The PDK used here is IHP SG13G2 with a modified .lib file: the timing, capacitance and power values were changed, while the .lef, .gds and wire RC files are unchanged. All results below are for the modified .lib, and differ from what the original PDK gives.

**src/rtl/data_mem_arbiter.sv**
```systemverilog
// rtl/data_mem_arbiter.sv - two-port request arbiter and sequencer in front of the single-port data_mem
// Optional build macro: DMEM_ARB_FIXED_PRIO_EN (port 0 always wins ties instead of round-robin)
module data_mem_arbiter #(
    parameter int ADDR_W = 11,
    parameter int DATA_W = 32
) (
    input  logic              clk,
    input  logic              rst,
    input  logic              p0_req_valid,
    output logic              p0_req_ready,
    input  logic              p0_we,
    input  logic [ADDR_W-1:0] p0_addr,
    input  logic [DATA_W-1:0] p0_wdata,
    output logic              p0_rsp_valid,
    input  logic              p0_rsp_ready,
    output logic [DATA_W-1:0] p0_rdata,
    input  logic              p1_req_valid,
    output logic              p1_req_ready,
    input  logic              p1_we,
    input  logic [ADDR_W-1:0] p1_addr,
    input  logic [DATA_W-1:0] p1_wdata,
    output logic              p1_rsp_valid,
    input  logic              p1_rsp_ready,
    output logic [DATA_W-1:0] p1_rdata,
    output logic              mem_write,
    output logic [ADDR_W-1:0] mem_addr,
    output logic [DATA_W-1:0] mem_wdata,
    input  logic [DATA_W-1:0] mem_rdata
);

    typedef enum logic [1:0] {
        IDLE    = 2'd0,
        ACCESS  = 2'd1,
        CAPTURE = 2'd2,
        RESP    = 2'd3
    } state_t;

    state_t            state_q;
    state_t            state_d;
    logic              owner_q;
    logic              we_q;
    logic [ADDR_W-1:0] mem_addr_q;
    logic [DATA_W-1:0] mem_wdata_q;
    logic [DATA_W-1:0] p0_rdata_q;
    logic [DATA_W-1:0] p1_rdata_q;
    logic              grant_any;
    logic              grant_port;
    logic              accept;
    logic              rsp_take;

`ifdef DMEM_ARB_FIXED_PRIO_EN
    // Tie-break: port 0 always wins when both ports request.
    always_comb begin
        grant_any  = p0_req_valid | p1_req_valid;
        grant_port = ~p0_req_valid;
    end
`else
    // last_grant holds the port id of the most recent accepted request;
    // resetting it to 1 lets port 0 win the first tie.
    logic last_grant_q;

    // Tie-break: the port that did not win last time takes the grant.
    always_comb begin
        grant_any  = p0_req_valid | p1_req_valid;
        grant_port = p1_req_valid;
        if (p0_req_valid && p1_req_valid) begin
            grant_port = ~last_grant_q;
        end
    end

    // Remember the most recently accepted port for the next tie.
    always_ff @(posedge clk or posedge rst) begin
        if (rst) begin
            last_grant_q <= 1'b1;
        end else if (accept) begin
            last_grant_q <= grant_port;
        end
    end
`endif

    assign accept   = (state_q == IDLE) && grant_any;
    assign rsp_take = owner_q ? p1_rsp_ready : p0_rsp_ready;

    // State register; reset aborts any transaction in flight.
    always_ff @(posedge clk or posedge rst) begin
        if (rst) begin
            state_q <= IDLE;
        end else begin
            state_q <= state_d;
        end
    end

    // Next-state and handshake outputs; mem_write is only ever high in ACCESS.
    always_comb begin
        state_d      = state_q;
        p0_req_ready = 1'b0;
        p1_req_ready = 1'b0;
        p0_rsp_valid = 1'b0;
        p1_rsp_valid = 1'b0;
        mem_write    = 1'b0;
        case (state_q)
            IDLE: begin
                if (grant_any) begin
                    p0_req_ready = ~grant_port;
                    p1_req_ready = grant_port;
                    state_d      = ACCESS;
                end
            end
            ACCESS: begin
                mem_write = we_q;
                state_d   = we_q ? RESP : CAPTURE;
            end
            CAPTURE: begin
                state_d = RESP;
            end
            RESP: begin
                p0_rsp_valid = ~owner_q;
                p1_rsp_valid = owner_q;
                if (rsp_take) begin
                    state_d = IDLE;
                end
            end
            default: begin
                state_d = IDLE;
            end
        endcase
    end

    // Request latches double as the memory address/data drivers, so they
    // hold their last values outside ACCESS/CAPTURE.
    always_ff @(posedge clk or posedge rst) begin
        if (rst) begin
            owner_q     <= 1'b0;
            we_q        <= 1'b0;
            mem_addr_q  <= '0;
            mem_wdata_q <= '0;
        end else if (accept) begin
            owner_q     <= grant_port;
            we_q        <= grant_port ? p1_we    : p0_we;
            mem_addr_q  <= grant_port ? p1_addr  : p0_addr;
            mem_wdata_q <= grant_port ? p1_wdata : p0_wdata;
        end
    end

    // Per-port response data: zero for writes, captured memory word for reads.
    always_ff @(posedge clk or posedge rst) begin
        if (rst) begin
            p0_rdata_q <= '0;
            p1_rdata_q <= '0;
        end else if (state_q == ACCESS && we_q) begin
            if (owner_q) begin
                p1_rdata_q <= '0;
            end else begin
                p0_rdata_q <= '0;
            end
        end else if (state_q == CAPTURE) begin
            if (owner_q) begin
                p1_rdata_q <= mem_rdata;
            end else begin
                p0_rdata_q <= mem_rdata;
            end
        end
    end

    assign mem_addr  = mem_addr_q;
    assign mem_wdata = mem_wdata_q;
    assign p0_rdata  = p0_rdata_q;
    assign p1_rdata  = p1_rdata_q;

endmodule

```
**config.mk**
```make
export PLATFORM = ihp-sg13g2
export DESIGN_NAME = data_mem_arbiter
export DESIGN_NICKNAME = d
export VERILOG_FILES = /design/src/rtl/data_mem_arbiter.sv
export SDC_FILE = /design/constraint.sdc
export NUM_CORES = 1
export LEC_CHECK = 0
export BUFFER_PORTS_ARGS = -buffer_cell sg13g2_buf_2
export CORE_MARGIN = 20
export CORE_UTILIZATION = 45
export DETAILED_ROUTE_END_ITERATION = 12
export HOLD_SLACK_MARGIN = 0.1
export LIB_FILES = /design/modified/sg13g2_stdcell_typ_1p20V_25C.lib
export PLACE_DENSITY = 0.78
export SLEW_MARGIN = 0
export SYNTH_ARGS = -nofsm -noshare
export SYNTH_HDL_FRONTEND = slang
export SYNTH_SLANG_ARGS = --single-unit
```
**constraint.sdc**
```tcl
create_clock -name clk -period 1.95 [get_ports clk]
set_input_delay 0.39 -clock clk [delete_from_list [all_inputs] [get_ports clk]]
set_output_delay 0.39 -clock clk [all_outputs]
set_load 0.02 [all_outputs]
```
**ihp-sg13g2_excerpts/config.mk**
```make
# From ihp-sg13g2/config.mk (excerpt)
# The design's config.mk overrides what is set with ?=.
export DONT_USE_CELLS += \
sg13g2_lgcp_1 \
sg13g2_sighold \
sg13g2_slgcp_1 \
sg13g2_dfrbp_2
export MIN_ROUTING_LAYER    ?= Metal2
export MAX_ROUTING_LAYER    ?= Metal5
```
**ihp-sg13g2_excerpts/tech.lef**
```lef
# From ihp-sg13g2/lef/sg13g2_tech.lef (excerpt)
LAYER Metal1
  TYPE ROUTING ;
  DIRECTION HORIZONTAL ;
  PITCH 0.42 ;
  WIDTH 0.16 ;
END Metal1
LAYER Metal2
  TYPE ROUTING ;
  DIRECTION VERTICAL ;
  PITCH 0.48 ;
  WIDTH 0.20 ;
END Metal2
LAYER Metal3
  TYPE ROUTING ;
  DIRECTION HORIZONTAL ;
  PITCH 0.42 ;
  WIDTH 0.20 ;
END Metal3
LAYER Metal4
  TYPE ROUTING ;
  DIRECTION VERTICAL ;
  PITCH 0.48 ;
  WIDTH 0.20 ;
END Metal4
LAYER Metal5
  TYPE ROUTING ;
  DIRECTION HORIZONTAL ;
  PITCH 0.42 ;
  WIDTH 0.20 ;
END Metal5
# From ihp-sg13g2/lef/sg13g2_stdcell.lef (excerpt)
SITE CoreSite
  CLASS CORE ;
  SIZE 0.48 BY 3.78 ;
END CoreSite
```
**ihp-sg13g2_excerpts/setRC.tcl**
```tcl
# From ihp-sg13g2/setRC.tcl (excerpt)
# Resistance in kohm and capacitance in pF, per um of wire. Final timing uses extracted values instead.
set_layer_rc -layer Metal2 -resistance 2.53519E-03 -capacitance 1.69121E-04
set_layer_rc -layer Metal3 -resistance 1.54329E-03 -capacitance 1.82832E-04
set_layer_rc -layer Metal4 -resistance 6.31424E-04 -capacitance 1.66454E-04
set_layer_rc -layer Metal5 -resistance 6.84051E-04 -capacitance 8.57431E-05
set_wire_rc -signal -resistance 2.07259E-03 -capacitance 1.73072E-04
set_wire_rc -clock -resistance 2.48603E-03 -capacitance 1.44812E-04
```
**ihp-sg13g2_excerpts/modified/cells.lib**
```liberty
/* modified .lib (not the original values) */
/* An excerpt, not the whole library; the values are the modified ones that the flow read. Cells:
   for some kinds of gate, the type with the most instances after synthesis (run 1). Some cells of
   the worst setup path after synthesis (run 1) are included. Some of that path's arcs have their
   delay table, with only the index points near the path's slews and loads. Further tables are
   examples, with their first few index points only. Everything else is left out. */
/* /design/modified/sg13g2_stdcell_typ_1p20V_25C.lib (modified) */
library (sg13g2_stdcell_typ_1p20V_25C) {
  delay_model : table_lookup;
  capacitive_load_unit (1,pf);
  leakage_power_unit : "1pW";
  time_unit : "1ns";
  voltage_unit : "1V";
  input_threshold_pct_fall : 50;
  input_threshold_pct_rise : 50;
  nom_voltage : 1.2;
  output_threshold_pct_fall : 50;
  output_threshold_pct_rise : 50;
  slew_lower_threshold_pct_fall : 20;
  slew_lower_threshold_pct_rise : 20;
  slew_upper_threshold_pct_fall : 80;
  slew_upper_threshold_pct_rise : 80;
  power_lut_template (POWER_7x7ds1) {
    variable_1 : input_transition_time;
    variable_2 : total_output_net_capacitance;
  }
  lu_table_template (TIMING_DELAY_7x7ds1) {
    variable_1 : input_net_transition;
    variable_2 : total_output_net_capacitance;
  }
  power_lut_template (passive_POWER_7x1ds1) {
    variable_1 : input_transition_time;
  }
  cell (sg13g2_a21o_1) {
    area : 12.7008;
    cell_leakage_power : 265.937;
    pin (X) {
      direction : "output";
      function : "((A1*A2)+B1)";
      max_capacitance : 0.3;
      timing () {
        related_pin : "A1";
        timing_sense : positive_unate;
        timing_type : combinational;
        cell_rise (TIMING_DELAY_7x7ds1) {
          index_1 ("0.0186, 0.0966");
          index_2 ("0.001, 0.0234, 0.039");
          values ( \
            "0.0581535, 0.109051, 0.140741", \
            "0.083983, 0.13497, 0.166645" \
          );
        }
      }
    }
    pin (A1) {
      direction : "input";
      capacitance : 0.0034785;
      rise_capacitance : 0.00346877;
      fall_capacitance : 0.00348824;
    }
    pin (A2) {
      direction : "input";
      capacitance : 0.0035934;
      rise_capacitance : 0.00364978;
      fall_capacitance : 0.003537;
    }
    pin (B1) {
      direction : "input";
      capacitance : 0.00336849;
      rise_capacitance : 0.00345083;
      fall_capacitance : 0.00328616;
    }
  }
  cell (sg13g2_and3_1) {
    area : 12.7008;
    cell_leakage_power : 175.994;
    pin (X) {
      direction : "output";
      function : "(A*B*C)";
      max_capacitance : 0.3;
      timing () {
        related_pin : "C";
        timing_sense : positive_unate;
        timing_type : combinational;
        cell_rise (TIMING_DELAY_7x7ds1) {
          index_1 ("0.0186, 0.0966");
          index_2 ("0.0234, 0.039");
          values ( \
            "0.160492, 0.200187", \
            "0.18721, 0.226817" \
          );
        }
      }
    }
    pin (A) {
      direction : "input";
      capacitance : 0.00314429;
      rise_capacitance : 0.00313546;
      fall_capacitance : 0.00315311;
    }
    pin (B) {
      direction : "input";
      capacitance : 0.00311787;
      rise_capacitance : 0.0031701;
      fall_capacitance : 0.00306564;
    }
    pin (C) {
      direction : "input";
      capacitance : 0.00312788;
      rise_capacitance : 0.003195;
      fall_capacitance : 0.00306075;
    }
  }
  cell (sg13g2_buf_2) {
    area : 9.072;
    cell_leakage_power : 270.502;
    pin (X) {
      direction : "output";
      function : "A";
      max_capacitance : 0.6;
      timing () {
        related_pin : "A";
        timing_sense : positive_unate;
        timing_type : combinational;
        cell_rise (TIMING_DELAY_7x7ds1) {
          index_1 ("0.0186, 0.0966");
          index_2 ("0.001, 0.0468, 0.078");
          values ( \
            "0.0347623, 0.0782452, 0.10538", \
            "0.0579752, 0.102128, 0.129233" \
          );
        }
      }
    }
    pin (A) {
      direction : "input";
      capacitance : 0.00254068;
      rise_capacitance : 0.00258311;
      fall_capacitance : 0.00249825;
    }
  }
  cell (sg13g2_dfrbpq_1) {
    area : 48.9888;
    cell_leakage_power : 724.933;
    pin (Q) {
      direction : "output";
      function : "IQ";
      max_capacitance : 0.3;
      timing () {
        related_pin : "CLK";
        timing_sense : non_unate;
        timing_type : rising_edge;
        cell_rise (TIMING_DELAY_7x7ds1) {
          index_1 ("0.0186, 0.0966");
          index_2 ("0.001, 0.0234");
          values ( \
            "0.0953503, 0.135149", \
            "0.118269, 0.158418" \
          );
        }
      }
    }
    pin (CLK) {
      direction : "input";
      capacitance : 0.00335131;
      rise_capacitance : 0.00359291;
      fall_capacitance : 0.00306944;
      internal_power () {
        rise_power (passive_POWER_7x1ds1) {
          index_1 ("0.0186, 0.0966, 0.174");
          values ( \
            "0.00927931, 0.00895482, 0.008977" \
          );
        }
      }
    }
    pin (D) {
      direction : "input";
      capacitance : 0.00171774;
      rise_capacitance : 0.00170553;
      fall_capacitance : 0.00172996;
    }
    pin (RESET_B) {
      direction : "input";
      capacitance : 0.00615486;
      rise_capacitance : 0.00616687;
      fall_capacitance : 0.00614484;
    }
    ff (IQ,IQN) {
      clear : "RESET_B'";
      clocked_on : "CLK";
      next_state : "D";
    }
  }
  cell (sg13g2_inv_1) {
    area : 5.4432;
    cell_leakage_power : 63.0032;
    pin (Y) {
      direction : "output";
      function : "!(A)";
      max_capacitance : 0.3;
      timing () {
        related_pin : "A";
        timing_sense : negative_unate;
        timing_type : combinational;
        cell_rise (TIMING_DELAY_7x7ds1) {
          index_1 ("0.0186, 0.0966");
          index_2 ("0.001, 0.0234, 0.039");
          values ( \
            "0.0152179, 0.0628237, 0.0948214", \
            "0.0294767, 0.0942605, 0.127533" \
          );
        }
      }
    }
    pin (A) {
      direction : "input";
      capacitance : 0.00358431;
      rise_capacitance : 0.003649;
      fall_capacitance : 0.00351964;
    }
  }
  cell (sg13g2_mux2_1) {
    area : 18.144;
    cell_leakage_power : 275.9;
    pin (X) {
      direction : "output";
      function : "(!S*A0)+(S*A1)";
      max_capacitance : 0.3;
      timing () {
        related_pin : "A0";
        timing_sense : positive_unate;
        timing_type : combinational;
        cell_rise (TIMING_DELAY_7x7ds1) {
          index_1 ("0.0186, 0.0966, 0.174");
          index_2 ("0.001, 0.0234, 0.039");
          values ( \
            "0.0645429, 0.122237, 0.158501", \
            "0.0935559, 0.151521, 0.187865", \
            "0.113299, 0.171994, 0.208454" \
          );
        }
      }
    }
    pin (A0) {
      direction : "input";
      capacitance : 0.0025303;
      rise_capacitance : 0.00256894;
      fall_capacitance : 0.00249165;
    }
    pin (A1) {
      direction : "input";
      capacitance : 0.002625;
      rise_capacitance : 0.00266348;
      fall_capacitance : 0.00258651;
    }
    pin (S) {
      direction : "input";
      capacitance : 0.00459578;
      rise_capacitance : 0.0046379;
      fall_capacitance : 0.00455367;
    }
  }
  cell (sg13g2_nand2_1) {
    area : 7.2576;
    pin (Y) {
      direction : "output";
      function : "!(A*B)";
      max_capacitance : 0.3;
      timing () {
        related_pin : "A";
        timing_sense : negative_unate;
        timing_type : combinational;
        cell_rise (TIMING_DELAY_7x7ds1) {
          index_1 ("0.0186, 0.0966");
          index_2 ("0.001, 0.0234, 0.039");
          values ( \
            "0.0199918, 0.0764371, 0.114484", \
            "0.0384609, 0.113971, 0.153376" \
          );
        }
      }
    }
    pin (A) {
      direction : "input";
      capacitance : 0.0024819;
      rise_capacitance : 0.00251777;
      fall_capacitance : 0.00244603;
    }
    pin (B) {
      direction : "input";
      capacitance : 0.00256118;
      rise_capacitance : 0.00266259;
      fall_capacitance : 0.00245977;
    }
  }
  cell (sg13g2_nand4_1) {
    area : 10.8864;
    cell_leakage_power : 91.5718;
    pin (Y) {
      direction : "output";
      function : "!(A*B*C*D)";
      max_capacitance : 0.3;
      internal_power () {
        related_pin : "D";
        rise_power (POWER_7x7ds1) {
          index_1 ("0.0186, 0.0966");
          index_2 ("0.001, 0.0234, 0.039");
          values ( \
            "0.00224156, 0.00220555, 0.00220299", \
            "0.00204737, 0.00212565, 0.00207668" \
          );
        }
      }
    }
    pin (A) {
      direction : "input";
      capacitance : 0.00246909;
      rise_capacitance : 0.00249612;
      fall_capacitance : 0.00244204;
    }
    pin (B) {
      direction : "input";
      capacitance : 0.00258889;
      rise_capacitance : 0.002672;
      fall_capacitance : 0.00250577;
    }
    pin (C) {
      direction : "input";
      capacitance : 0.002605;
      rise_capacitance : 0.00269904;
      fall_capacitance : 0.00251096;
    }
    pin (D) {
      direction : "input";
      capacitance : 0.00257943;
      rise_capacitance : 0.00268429;
      fall_capacitance : 0.00247458;
    }
  }
  cell (sg13g2_nor2_1) {
    area : 7.2576;
    cell_leakage_power : 107.801;
    pin (Y) {
      direction : "output";
      function : "!(A+B)";
      max_capacitance : 0.3;
      timing () {
        related_pin : "A";
        timing_sense : negative_unate;
        timing_type : combinational;
        cell_rise (TIMING_DELAY_7x7ds1) {
          index_1 ("0.0186, 0.0966, 0.174");
          index_2 ("0.001, 0.0234");
          values ( \
            "0.0281051, 0.115854", \
            "0.0439591, 0.136707", \
            "0.0525736, 0.154901" \
          );
        }
      }
    }
    pin (A) {
      direction : "input";
      capacitance : 0.00288865;
      rise_capacitance : 0.00286157;
      fall_capacitance : 0.00291572;
    }
    pin (B) {
      direction : "input";
      capacitance : 0.00277311;
      rise_capacitance : 0.00284313;
      fall_capacitance : 0.00270307;
    }
  }
  cell (sg13g2_o21ai_1) {
    area : 9.072;
    cell_leakage_power : 146.902;
    pin (Y) {
      direction : "output";
      function : "!((A1+A2)*B1)";
      max_capacitance : 0.3;
      timing () {
        related_pin : "A1";
        timing_sense : negative_unate;
        timing_type : combinational;
        cell_rise (TIMING_DELAY_7x7ds1) {
          index_1 ("0.0186, 0.0966, 0.174");
          index_2 ("0.001, 0.0234");
          values ( \
            "0.043447, 0.145358", \
            "0.0619764, 0.166421", \
            "0.0740246, 0.184447" \
          );
        }
      }
      internal_power () {
        related_pin : "B1";
        rise_power (POWER_7x7ds1) {
          index_1 ("0.0186, 0.0966, 0.174");
          index_2 ("0.001, 0.0234, 0.039");
          values ( \
            "0.00163983, 0.00213711, 0.00212973", \
            "0.00149133, 0.00190857, 0.0019463", \
            "0.0016349, 0.0017685, 0.00190053" \
          );
        }
      }
    }
    pin (A1) {
      direction : "input";
      capacitance : 0.00289953;
      rise_capacitance : 0.00297919;
      fall_capacitance : 0.00281987;
    }
    pin (A2) {
      direction : "input";
      capacitance : 0.00287292;
      rise_capacitance : 0.00303368;
      fall_capacitance : 0.00271215;
    }
    pin (B1) {
      direction : "input";
      capacitance : 0.00276028;
      rise_capacitance : 0.00283767;
      fall_capacitance : 0.00268289;
    }
  }
  cell (sg13g2_or2_2) {
    area : 10.8864;
    cell_leakage_power : 210.149;
    pin (X) {
      direction : "output";
      function : "(A+B)";
      max_capacitance : 0.6;
      timing () {
        related_pin : "A";
        timing_sense : positive_unate;
        timing_type : combinational;
        cell_rise (TIMING_DELAY_7x7ds1) {
          index_1 ("0.0186, 0.0966, 0.174");
          index_2 ("0.001, 0.0468");
          values ( \
            "0.0565908, 0.117459", \
            "0.0919037, 0.153425", \
            "0.116027, 0.17937" \
          );
        }
      }
    }
    pin (A) {
      direction : "input";
      capacitance : 0.0028245;
      rise_capacitance : 0.00281103;
      fall_capacitance : 0.00283799;
    }
    pin (B) {
      direction : "input";
      capacitance : 0.00262617;
      rise_capacitance : 0.00268643;
      fall_capacitance : 0.0025659;
    }
  }
}
```
(results with the modified .lib)
==> Use of the excerpt's cells after synthesis (run 1) <==
{ "synth_cell_usage": {"columns": ["cell_type", "count", "area_um2"], "rows": [
  ["dfrbpq_1", 112, 5486.7],
  ["nand4_1", 88, 958.0],
  ["o21ai_1", 76, 689.5],
  ["a21o_1", 36, 457.2],
  ["and3_1", 34, 431.8],
  ["inv_1", 34, 185.1],
  ["buf_2", 24, 217.7],
  ["nor2_1", 4, 29.0],
  ["nand2_1", 2, 14.5],
  ["mux2_1", 1, 18.1],
  ["or2_2", 1, 10.9],
  ["types not in the excerpt (13)", 127, 1368.0],
  ["total", 539, 9866.7]
]} }

==> Slew, load and delay along the worst setup path after synthesis (run 1) <==
OpenSTA, ideal clock, no wires.
{ "synth_path_start": {"path_kind": "input to output", "input_arrival_ns": 0.3900} }
{ "synth_arcs": {"columns": ["cell_type", "pins", "edges", "input_transition_ns", "load_cap_pF", "cell_delay_ns"], "rows": [
  ["nand2_1", "A->Y", "fall->rise", 0.0000, 0.0026, 0.0193],
  ["buf_2", "A->X", "rise->rise", 0.0214, 0.0228, 0.0563],
  ["and3_1", "C->X", "rise->rise", 0.0356, 0.0234, 0.1665]
]} }
{ "synth_path_end": {"arrival_ns": 0.6320, "t_required_ns": 1.5600, "path_slack_ns": 0.9280} }

(results with the modified .lib)
==> flow_metrics.env, run 1 <==
export IMPL_fin_util_pct=59.98
export IMPL_comb_power_share_pct=34.4
export IMPL_timing_final_hold_violations=0
export IMPL_drt_initial_drc_count=287
export IMPL_mostFrequentLayoutCell="buf_2"
export IMPL_final_fill_count=1075
export IMPL_hold_worst_slack_ns=0.1794
export IMPL_die_w_um=188.1
export IMPL_post_layout_total_power_mw=9.486
export IMPL_syn_num_nets=665
export IMPL_setup_violations=0
export IMPL_clock_sinks=112
export IMPL_route_detailed_drc=0
export IMPL_clockBufferDepth=2
export IMPL_violations="fanout limit"
export IMPL_die_area_um2=35370
export IMPL_outcome="complete, but fails checks"
export IMPL_floorplan_die_height_um=188.1
export IMPL_timing_critical_path_buf_inv=3
export IMPL_vias_in_the_first_global_route=5540
export IMPL_timing_max_cap_violations=0
export IMPL_io_pins=238
export IMPL_syn_avg_cell_area_um2=18.31
export IMPL_crit_path_cell_trace="buf_2 > buf_1 > nand2_1 > and3_1 > buf_2"
export IMPL_multi_input_comb_area_um2=3402
export IMPL_insertion_delay_to_the_later_sink_of_the_worst_skew_pair_ns=0.17
export IMPL_post_cts_setup_buffer_count=0
export IMPL_number_of_antenna_violations_at_the_first_check_in_global_routing=0
export IMPL_commonest_non_fill_non_tap_cells_in_the_layout="buf_2 (237), dfrbpq_1 (112), buf_1 (104)"
export IMPL_regArea_um2=5487
export IMPL_timing_fmax_mhz=858.3
export IMPL_cts_repair_resized=0
export IMPL_final_cells=833
export IMPL_postRouteAntennaNets=0
export IMPL_worstMarginPinSlew_ns=0.2055
export IMPL_rsz0062_at_grt="false"
export IMPL_grt_max_degree=17
export IMPL_timing_clock_skew_ns=0.004272
export IMPL_syn_inst=539
export IMPL_synth_cell_area_um2=9867
export IMPL_route_final_wire_length_mm=26.19
export IMPL_vdd_drop_max_uv=8040
export IMPL_area_growth_pct=29.09
export IMPL_criticalPathCategory="in2out"
export IMPL_nets=961
export IMPL_timing_critical_path_from_type="input port"
export IMPL_area_after_detailed_placement_um2=11990
export IMPL_io_buffers=237
export IMPL_path_depth=5
export IMPL_via_per_inst=6.319
export IMPL_coreArea_um2=21240
export IMPL_place_gp_congestion=0.6563
export IMPL_required_ns=1.56
export IMPL_power_static_leakage_nw=733.5
export IMPL_floorplan_initialDensity_pct=46.46
export IMPL_overflow=0
export IMPL_firstDrtPassIters=4
export IMPL_preCtsSetupSlack_ns=0.7858
export IMPL_yosysSeqAreaShare_pct=55.61
export IMPL_netSwitchingFraction_pct=31.63
export IMPL_finalMaxSlewViolations=0
export IMPL_endpoint_kind="output port"
export IMPL_power_density_over_the_cells_nw_per_um2=744.7
export IMPL_place_inst=816
export IMPL_arrival_ns=0.78
export IMPL_floorplan_rows=38
export IMPL_min_delay_path_class="reg2reg"
export IMPL_netlist_cell_type_count=24
export IMPL_critical_path_top_delay_family="buffers and inverters"
export IMPL_p_int_mw=6.484
export IMPL_vias=5264
export IMPL_proportion_of_layout_cells_with_a_drive_suffix_above_1_pct=31.09
export IMPL_tapCellCount=0
export IMPL_clk_pin_slew_ns=0.02
export IMPL_critPathMaxStageDelay_ns=0.14
export IMPL_total_switching_power_mw=3.000
export IMPL_insertedDiodeCount=0
export IMPL_cts_htree_levels=4
export IMPL_power_frac_seq_pct=44.9
export IMPL_r2r_worst_path_cells=10
export IMPL_grt_total_usage_pct=9.684
export IMPL_postLayoutSetupSlackWorst_ns=0.7849
export IMPL_ctsRootBufferMaster="buf_8"
export IMPL_cts_buffers=17
export IMPL_dpl_hpwl_mm=21.75
export IMPL_timing_hold_worst_path_depth=2
export IMPL_post_cts_hold_buffer_count=0
export IMPL_sum_of_negative_setup_slack_ns=0
export IMPL_clock_tree_from_tritoncts="done"
export IMPL_wire_per_inst_um=31.45
export IMPL_cpMaxStageDelayCell="and3_1"
export IMPL_synth_yosys_warnings=1
export IMPL_fin_crit_sh_pct=59.75
export IMPL_crit_fanout=7
export IMPL_fin_area_um2=12740
export IMPL_final_min_clock_period_ns=1.165
export IMPL_timing_max_slew_rel_slack_pct=91.81
export IMPL_critical_path_most_common_cell="buf_2"
export IMPL_synth_seq_cells=112
export IMPL_fanout_violations=1
export IMPL_grt_first_pass_wirelength_mm=39.31
export IMPL_power_share_clock_pct=20.6
-- worst min-delay path: cells and delay by family, from the launching register on --
kind | cells | cell delay, ns
AOI/OAI and AO/OA | 1 | 0.03
buffers and inverters | 1 | 0.02
DFF | 1 | 0.11
-- logic make-up (layout without fill, tap and decap cells) --
group	count (synthesis)	count (layout)	synth area share, %
DFF	112	112	55.61
AOI/OAI and AO/OA	114	114	11.88
muxes	1	1	0.1839
and+or+nand+nor	213	213	22.42
buffers and inverters	99	393	9.912
-- cell type report --
cell class	instances	area share, %
clock buffers	17	5.883
inverters	35	1.524
repair buffers	341	22.81
flip-flops and latches	112	43.08
multi-input cells	328	26.71
-- final timing paths --
kind,startpoint,to,slack (ns)
worst min-delay path,p1_rdata[16],p1_rdata[16],0.18
worst max-delay path,p1_req_valid,p0_req_ready,0.78
max in group asynchronous,rst,p0_rdata[8],1.09
worst min register to register,p1_rdata[16],p1_rdata[16],0.18
worst max register to register,state_q[1],mem_wdata[29],0.91
min in group asynchronous,rst,p1_rdata[31],0.48
-- routing by layer --
metal	routed length [um]	global-route usage [%]	vias up
Metal1	-	-	2642
Metal2	12950	22.93	2496
Metal3	12690	16.41	122
Metal4	536	0.07542	4
Metal5	16	0	-
-- sequential cells by signal (all words and copies together) (netlist names) --
signal / count
last_grant_q: 1
state_q: 2
we_q: 1
p0_rdata: 32
owner_q: 1
mem_wdata: 32
p1_rdata: 32
mem_addr: 11
-- power groups by stage --
stage / logic [mW] / clock network, mW / registers (mW)
floorplan: 1.63 / 0 / 4.70
global placement: 3.17 / 0 / 4.24
detailed placement: 3.26 / 0 / 4.27
CTS: 3.28 / 1.98 / 4.27
global route: 3.54 / 2.05 / 4.35
finish: 3.27 / 1.96 / 4.26
-- Yosys cell counts (all sizes together) --
cell type,count,area share (%)
dfrbpq,112,56
or2,1,0.11
o21ai,76,7.0
a22oi,1,0.11
a21oi,1,0.15
nand2,2,0.15
a21o,36,4.6
nand4,88,9.7
nor2b,1,0.092
and2,1,0.092
nand3,77,7.1
and3,34,4.4
inv,35,1.9
mux2,1,0.18
nor2,5,0.40
nand3b,1,0.13
buf,64,8.0
nand2b,3,0.28
(Power assumes the default switching activity.)
==> run 2, diff against run 1 <==
ABC_AREA = 1   (was unset)
PLACE_DENSITY = 0.79   (was 0.78)
clock period = 1.04 ns   (was 1.95 ns; I/O delays follow)
(results with the modified .lib)
==> flow_metrics.env, run 2 <==
export IMPL_criticalPathCategory="reg2out"
export IMPL_sum_of_negative_setup_slack_ns=0
export IMPL_yosys_area_top_type="dfrbpq_1"
export IMPL_die_area_um2=34280
export IMPL_ctsRootBufferMaster="buf_8"
export IMPL_vias_in_the_first_global_route=4842
export IMPL_syn_inst=565
export IMPL_synth_seq_cells=112
export IMPL_insertion_delay_to_the_later_sink_of_the_worst_skew_pair_ns=0.17
export IMPL_fin_crit_sh_pct=92.58
export IMPL_area_growth_pct=30.54
export IMPL_cts_buffers=17
export IMPL_dpl_hpwl_mm=18.65
export IMPL_worstMarginPinSlew_ns=0.1907
export IMPL_route_detailed_drc=0
export IMPL_synth_ff_type="dfrbpq_1"
export IMPL_outcome="complete, but fails checks"
export IMPL_wire_per_inst_um=26.05
export IMPL_floorplan_initialDensity_pct=46.77
export IMPL_grt_total_usage_pct=8.617
export IMPL_fanout_violations=1
export IMPL_timing_clock_skew_ns=0.008956
export IMPL_rsz0062_at_grt="false"
export IMPL_cts_repair_resized=0
export IMPL_violations="fanout limit"
export IMPL_synth_top_cells_by_area="dfrbpq_1 (58%), o21ai_1 (15%), nor2b_1 (9.1%)"
export IMPL_drt_initial_drc_count=180
export IMPL_clock_tree_from_tritoncts="done"
export IMPL_syn_avg_cell_area_um2=16.78
export IMPL_min_delay_path_class="in2reg"
export IMPL_cts_htree_levels=4
export IMPL_post_synth_most_frequent_cells="o21ai_1 (155), dfrbpq_1 (112), nand2_1 (99)"
export IMPL_place_gp_congestion=0.6240
export IMPL_grt_max_degree=17
export IMPL_synth_yosys_warnings=1
export IMPL_route_final_wire_length_mm=22.35
export IMPL_mostFrequentLayoutCell="buf_2"
export IMPL_nets=986
export IMPL_syn_num_nets=691
export IMPL_proportion_of_layout_cells_with_a_drive_suffix_above_1_pct=31.35
export IMPL_clk_pin_slew_ns=0.02
export IMPL_finalMaxSlewViolations=0
export IMPL_area_share_of_the_largest_cell_type_after_synthesis_pct=57.86
export IMPL_most_frequently_used_cell_type_in_the_post_synthesis_netlist="o21ai_1"
export IMPL_crit_fanout=7
export IMPL_die_w_um=185.2
export IMPL_clock_sinks=112
export IMPL_final_fill_count=1041
export IMPL_arrival_ns=0.75
export IMPL_timing_critical_path_from_type="flop"
export IMPL_commonest_non_fill_non_tap_cells_in_the_layout="buf_2 (246), o21ai_1 (155), dfrbpq_1 (112)"
export IMPL_grt_busiest_layer="Metal2"
export IMPL_timing_fmax_mhz=1039
export IMPL_tapCellCount=0
export IMPL_timing_max_cap_violations=0
export IMPL_firstDrtPassIters=4
export IMPL_endpoint_kind="output port"
export IMPL_metal2_usage_pct=18.32
export IMPL_grt_first_pass_wirelength_mm=33.11
export IMPL_floorplan_rows=37
export IMPL_setup_violations=0
export IMPL_number_of_antenna_violations_at_the_first_check_in_global_routing=0
export IMPL_power_static_leakage_nw=691.2
export IMPL_post_cts_setup_buffer_count=0
export IMPL_via_per_inst=5.312
export IMPL_timing_final_hold_violations=0
export IMPL_final_min_clock_period_ns=0.9628
export IMPL_required_ns=0.83
export IMPL_grt_util_metal3_pct=16.28
export IMPL_vias=4558
export IMPL_postRouteAntennaNets=0
export IMPL_coreArea_um2=20270
export IMPL_fin_util_pct=61.05
export IMPL_post_cts_hold_buffer_count=0
export IMPL_synth_cell_area_um2=9482
export IMPL_clockBufferDepth=2
export IMPL_power_density_over_the_cells_nw_per_um2=1413
export IMPL_floorplan_die_height_um=185.2
export IMPL_insertedDiodeCount=0
export IMPL_gr_usage_metal4_pct=0
export IMPL_overflow=0
export IMPL_io_buffers=237
export IMPL_io_pins=238
export IMPL_timing_max_slew_rel_slack_pct=92.40
export IMPL_vdd_drop_max_uv=16080
export IMPL_yosysSeqAreaShare_pct=57.86
export IMPL_netlist_cell_type_count=15
-- run 2: final timing paths --
kind	start	end	slack (ns)	cells past startpoint
setup / recovery	state_q[0]	p0_req_ready	0.08	6
hold / removal	mem_rdata[27]	p1_rdata[27]	0.17	3
setup reg to reg	state_q[0]	mem_addr[9]	0.26	7
hold reg to reg	p0_rdata[13]	p0_rdata[13]	0.18	2
max in group asynchronous	rst	p0_rdata[22]	0.57	4
min in group asynchronous	rst	p1_rdata[3]	0.19	2
-- run 2: metrics by stage --
| step | power (mW) | setup WS, ns | cell area [um2] | hold WS [ns] | std cells |
|---|---|---|---|---|---|
| detailed placement | 13.89 | 0.2092 | 11630 | 0.1750 | 841 |
| CTS | 17.62 | 0.08403 | 12380 | 0.1511 | 858 |
| global placement | 13.76 | 0.2405 | 11630 | 0.1723 | 841 |
| floorplan | 11.72 | 0.3024 | 9488 | 0.1794 | 565 |
| global route | 18.46 | 0.0009110 | 12380 | 0.1506 | 858 |
| finish | 17.49 | 0.07722 | 12380 | 0.1667 | 858 |
-- run 2: power by group --
| group | switching (mW) | internal (mW) | total, mW |
|---|---|---|---|
| Clock | 1.24 | 2.42 | 3.66 |
| Sequential | 0.662 | 7.36 | 8.02 |
| Combinational | 3.56 | 2.25 | 5.81 |
-- run 2: metal layers --
metal | up-vias | wire [um]
Metal1 | 2480 | -
Metal2 | 2009 | 10370
Metal3 | 69 | 11630
Metal4 | 0 | 351
Metal5 | - | 0
-- run 2: layout make-up --
| type | instances | area, um2 | area share (%) |
|---|---|---|---|
| inverter | 52 | 297.6 | 2.404 |
| sequential | 112 | 5487 | 44.33 |
| clock buffer | 17 | 749.3 | 6.054 |
| multi-input combinational | 364 | 3119 | 25.20 |
| timing repair buffer | 313 | 2725 | 22.02 |
-- run 2: logic make-up (layout without fill, tap and decap cells) --
logic type	after synthesis	count (layout)	synth area share [%]
AND/OR/NAND/NOR	207	207	17.80
AO/OA/AOI/OAI	157	157	15.10
flip-flops	112	112	57.86
buffers and inverters	89	382	9.242
-- run 2: worst max-delay path, stage by stage (launching register included) --
cell and delay (ns):
dfrbpq_1 0.13, nor2_1 0.05, inv_1 0.06, nor2_1 0.16, inv_2 0.06, nor2_1 0.06
buf_2 0.07
==> run 3, diff against run 2 <==
ABC_AREA = unset   (was 1)
GPL_TIMING_DRIVEN = 0   (was unset)
PLACE_DENSITY = 0.78   (was 0.79)
(results with the modified .lib)
==> flow_metrics.env, run 3 (synthesis gave the netlist of run 1 again) <==
export IMPL_required_ns=0.83
export IMPL_drt_initial_drc_count=377
export IMPL_clockBufferDepth=2
export IMPL_crit_path_cell_trace="buf_4 > buf_1 > buf_1 > buf_1 > nor2_1 > buf_2"
export IMPL_min_delay_path_class="in2reg"
export IMPL_critical_path_top_delay_family="buffers and inverters"
export IMPL_floorplan_initialDensity_pct=46.46
export IMPL_critPathMaxStageDelay_ns=0.13
export IMPL_floorplan_rows=38
export IMPL_via_per_inst=6.485
export IMPL_firstDrtPassIters=5
export IMPL_criticalPathCategory="reg2out"
export IMPL_vias_in_the_first_global_route=5770
export IMPL_timing_max_cap_violations=0
export IMPL_timing_clock_skew_ns=0.004378
export IMPL_fin_crit_sh_pct=94.27
export IMPL_nets=1001
export IMPL_worstMarginPinSlew_ns=0.1803
export IMPL_r2r_worst_path_cells=9
export IMPL_violations="fanout limit"
export IMPL_final_min_clock_period_ns=0.9805
export IMPL_postRouteAntennaNets=0
export IMPL_timing_final_hold_violations=0
export IMPL_coreArea_um2=21240
export IMPL_die_w_um=188.1
export IMPL_io_pins=238
export IMPL_path_depth=6
export IMPL_route_final_wire_length_mm=29.41
export IMPL_cpMaxStageDelayCell="buf_1"
export IMPL_post_cts_hold_buffer_count=0
export IMPL_dpl_hpwl_mm=24.21
export IMPL_grt_total_usage_pct=10.95
export IMPL_timing_critical_path_buf_inv=5
export IMPL_rsz0062_at_grt="false"
export IMPL_critical_path_most_common_cell="buf_1"
export IMPL_post_cts_setup_buffer_count=0
export IMPL_tapCellCount=0
export IMPL_insertion_delay_to_the_later_sink_of_the_worst_skew_pair_ns=0.17
export IMPL_cts_buffers=17
export IMPL_clock_sinks=112
export IMPL_proportion_of_layout_cells_with_a_drive_suffix_above_1_pct=34.71
export IMPL_arrival_ns=0.77
export IMPL_endpoint_kind="output port"
export IMPL_commonest_non_fill_non_tap_cells_in_the_layout="buf_2 (263), dfrbpq_1 (112), buf_1 (100)"
export IMPL_finalMaxSlewViolations=0
export IMPL_timing_critical_path_from_type="flop"
export IMPL_fanout_violations=1
export IMPL_vdd_drop_max_uv=15120
export IMPL_area_after_detailed_placement_um2=12600
export IMPL_outcome="complete, but fails checks"
export IMPL_crit_fanout=8
export IMPL_timing_fmax_mhz=1020
export IMPL_mostFrequentLayoutCell="buf_2"
export IMPL_overflow=0
export IMPL_power_static_leakage_nw=706.3
export IMPL_ctsRootBufferMaster="buf_8"
export IMPL_clock_tree_from_tritoncts="done"
export IMPL_clk_pin_slew_ns=0.02
export IMPL_grt_max_degree=17
export IMPL_io_buffers=237
export IMPL_postLayoutSetupSlackWorst_ns=0.05955
export IMPL_timing_hold_worst_path_depth=3
export IMPL_fin_area_um2=13360
export IMPL_number_of_antenna_violations_at_the_first_check_in_global_routing=0
export IMPL_grt_first_pass_wirelength_mm=43.83
export IMPL_preCtsSetupSlack_ns=0.07426
export IMPL_sum_of_negative_setup_slack_ns=0
export IMPL_floorplan_die_height_um=188.1
export IMPL_area_growth_pct=35.36
export IMPL_final_fill_count=1075
export IMPL_place_gp_congestion=0.6296
export IMPL_vias=5661
export IMPL_timing_max_slew_rel_slack_pct=92.81
export IMPL_route_detailed_drc=0
export IMPL_insertedDiodeCount=0
export IMPL_power_density_over_the_cells_nw_per_um2=1398
export IMPL_setup_violations=0
export IMPL_wire_per_inst_um=33.69
export IMPL_die_area_um2=35370
export IMPL_cts_htree_levels=4
[run 3: layout make-up]
| class | instances | area [um2] | share of cell area (%) |
|---|---|---|---|
| Buffer | 64 | 785.6 | 5.882 |
| Clock buffer | 17 | 749.3 | 5.611 |
| Inverter | 35 | 197.8 | 1.481 |
| Multi-Input combinational cell | 328 | 3402 | 25.47 |
| Sequential cell | 112 | 5487 | 41.08 |
| Timing Repair Buffer | 317 | 2734 | 20.47 |
[run 3: timing repair]
item / CTS / global route
gates cloned: 0 / 0
resized for setup: 1 / 1
setup endpoints to repair: 2 / 1
[run 3: worst paths after layout]
| path | from | end | slack, ns |
|---|---|---|---|
| worst max register to register | state_q[1] | p0_rdata[4] | 0.16 |
| worst max-delay path | owner_q | p0_rsp_valid | 0.06 |
| worst min register to register | p1_rdata[22] | p1_rdata[22] | 0.18 |
| max in group asynchronous | rst | p0_rdata[1] | 0.28 |
| min in group asynchronous | rst | p0_rdata[12] | 0.33 |
| worst min-delay path | mem_rdata[22] | p1_rdata[22] | 0.15 |
[run 3: report_power, final]
part	total, mW	switching, mW	internal [mW]
logic	7.08	3.94	3.14
registers	7.89	0.656	7.23
clock network	3.70	1.28	2.42
[run 3: stage by stage]
| step | std cells | total power [mW] | hold WS [ns] | util, % |
|---|---|---|---|---|
| floorplan | 539 | 11.86 | 0.1898 | - |
| global placement | 776 | 14.38 | 0.1768 | 56.61 |
| CTS | 873 | 18.73 | 0.1338 | 62.88 |
| detailed placement | 856 | 14.95 | 0.1765 | 59.35 |
| finish | 873 | 18.67 | 0.1495 | 62.89 |
| global route | 873 | 19.53 | 0.1337 | 62.89 |
[run 3: layer usage]
metal   up-vias  routed length (um)  GRT usage, %
Metal5        -                  10             0
Metal2     2649               14560         27.29
Metal3      275               13430         17.36
Metal4        4                1403        0.2766
Metal1     2733                   -             -
[run 3: worst reg2reg max path, stage by stage (launching register included)]
cell and delay, ns:
dfrbpq_1 0.11, buf_8 0.04, buf_2 0.07, nor2b_1 0.07, buf_2 0.06, buf_1 0.11
buf_4 0.08, buf_1 0.10, and3_1 0.13, a21o_1 0.05
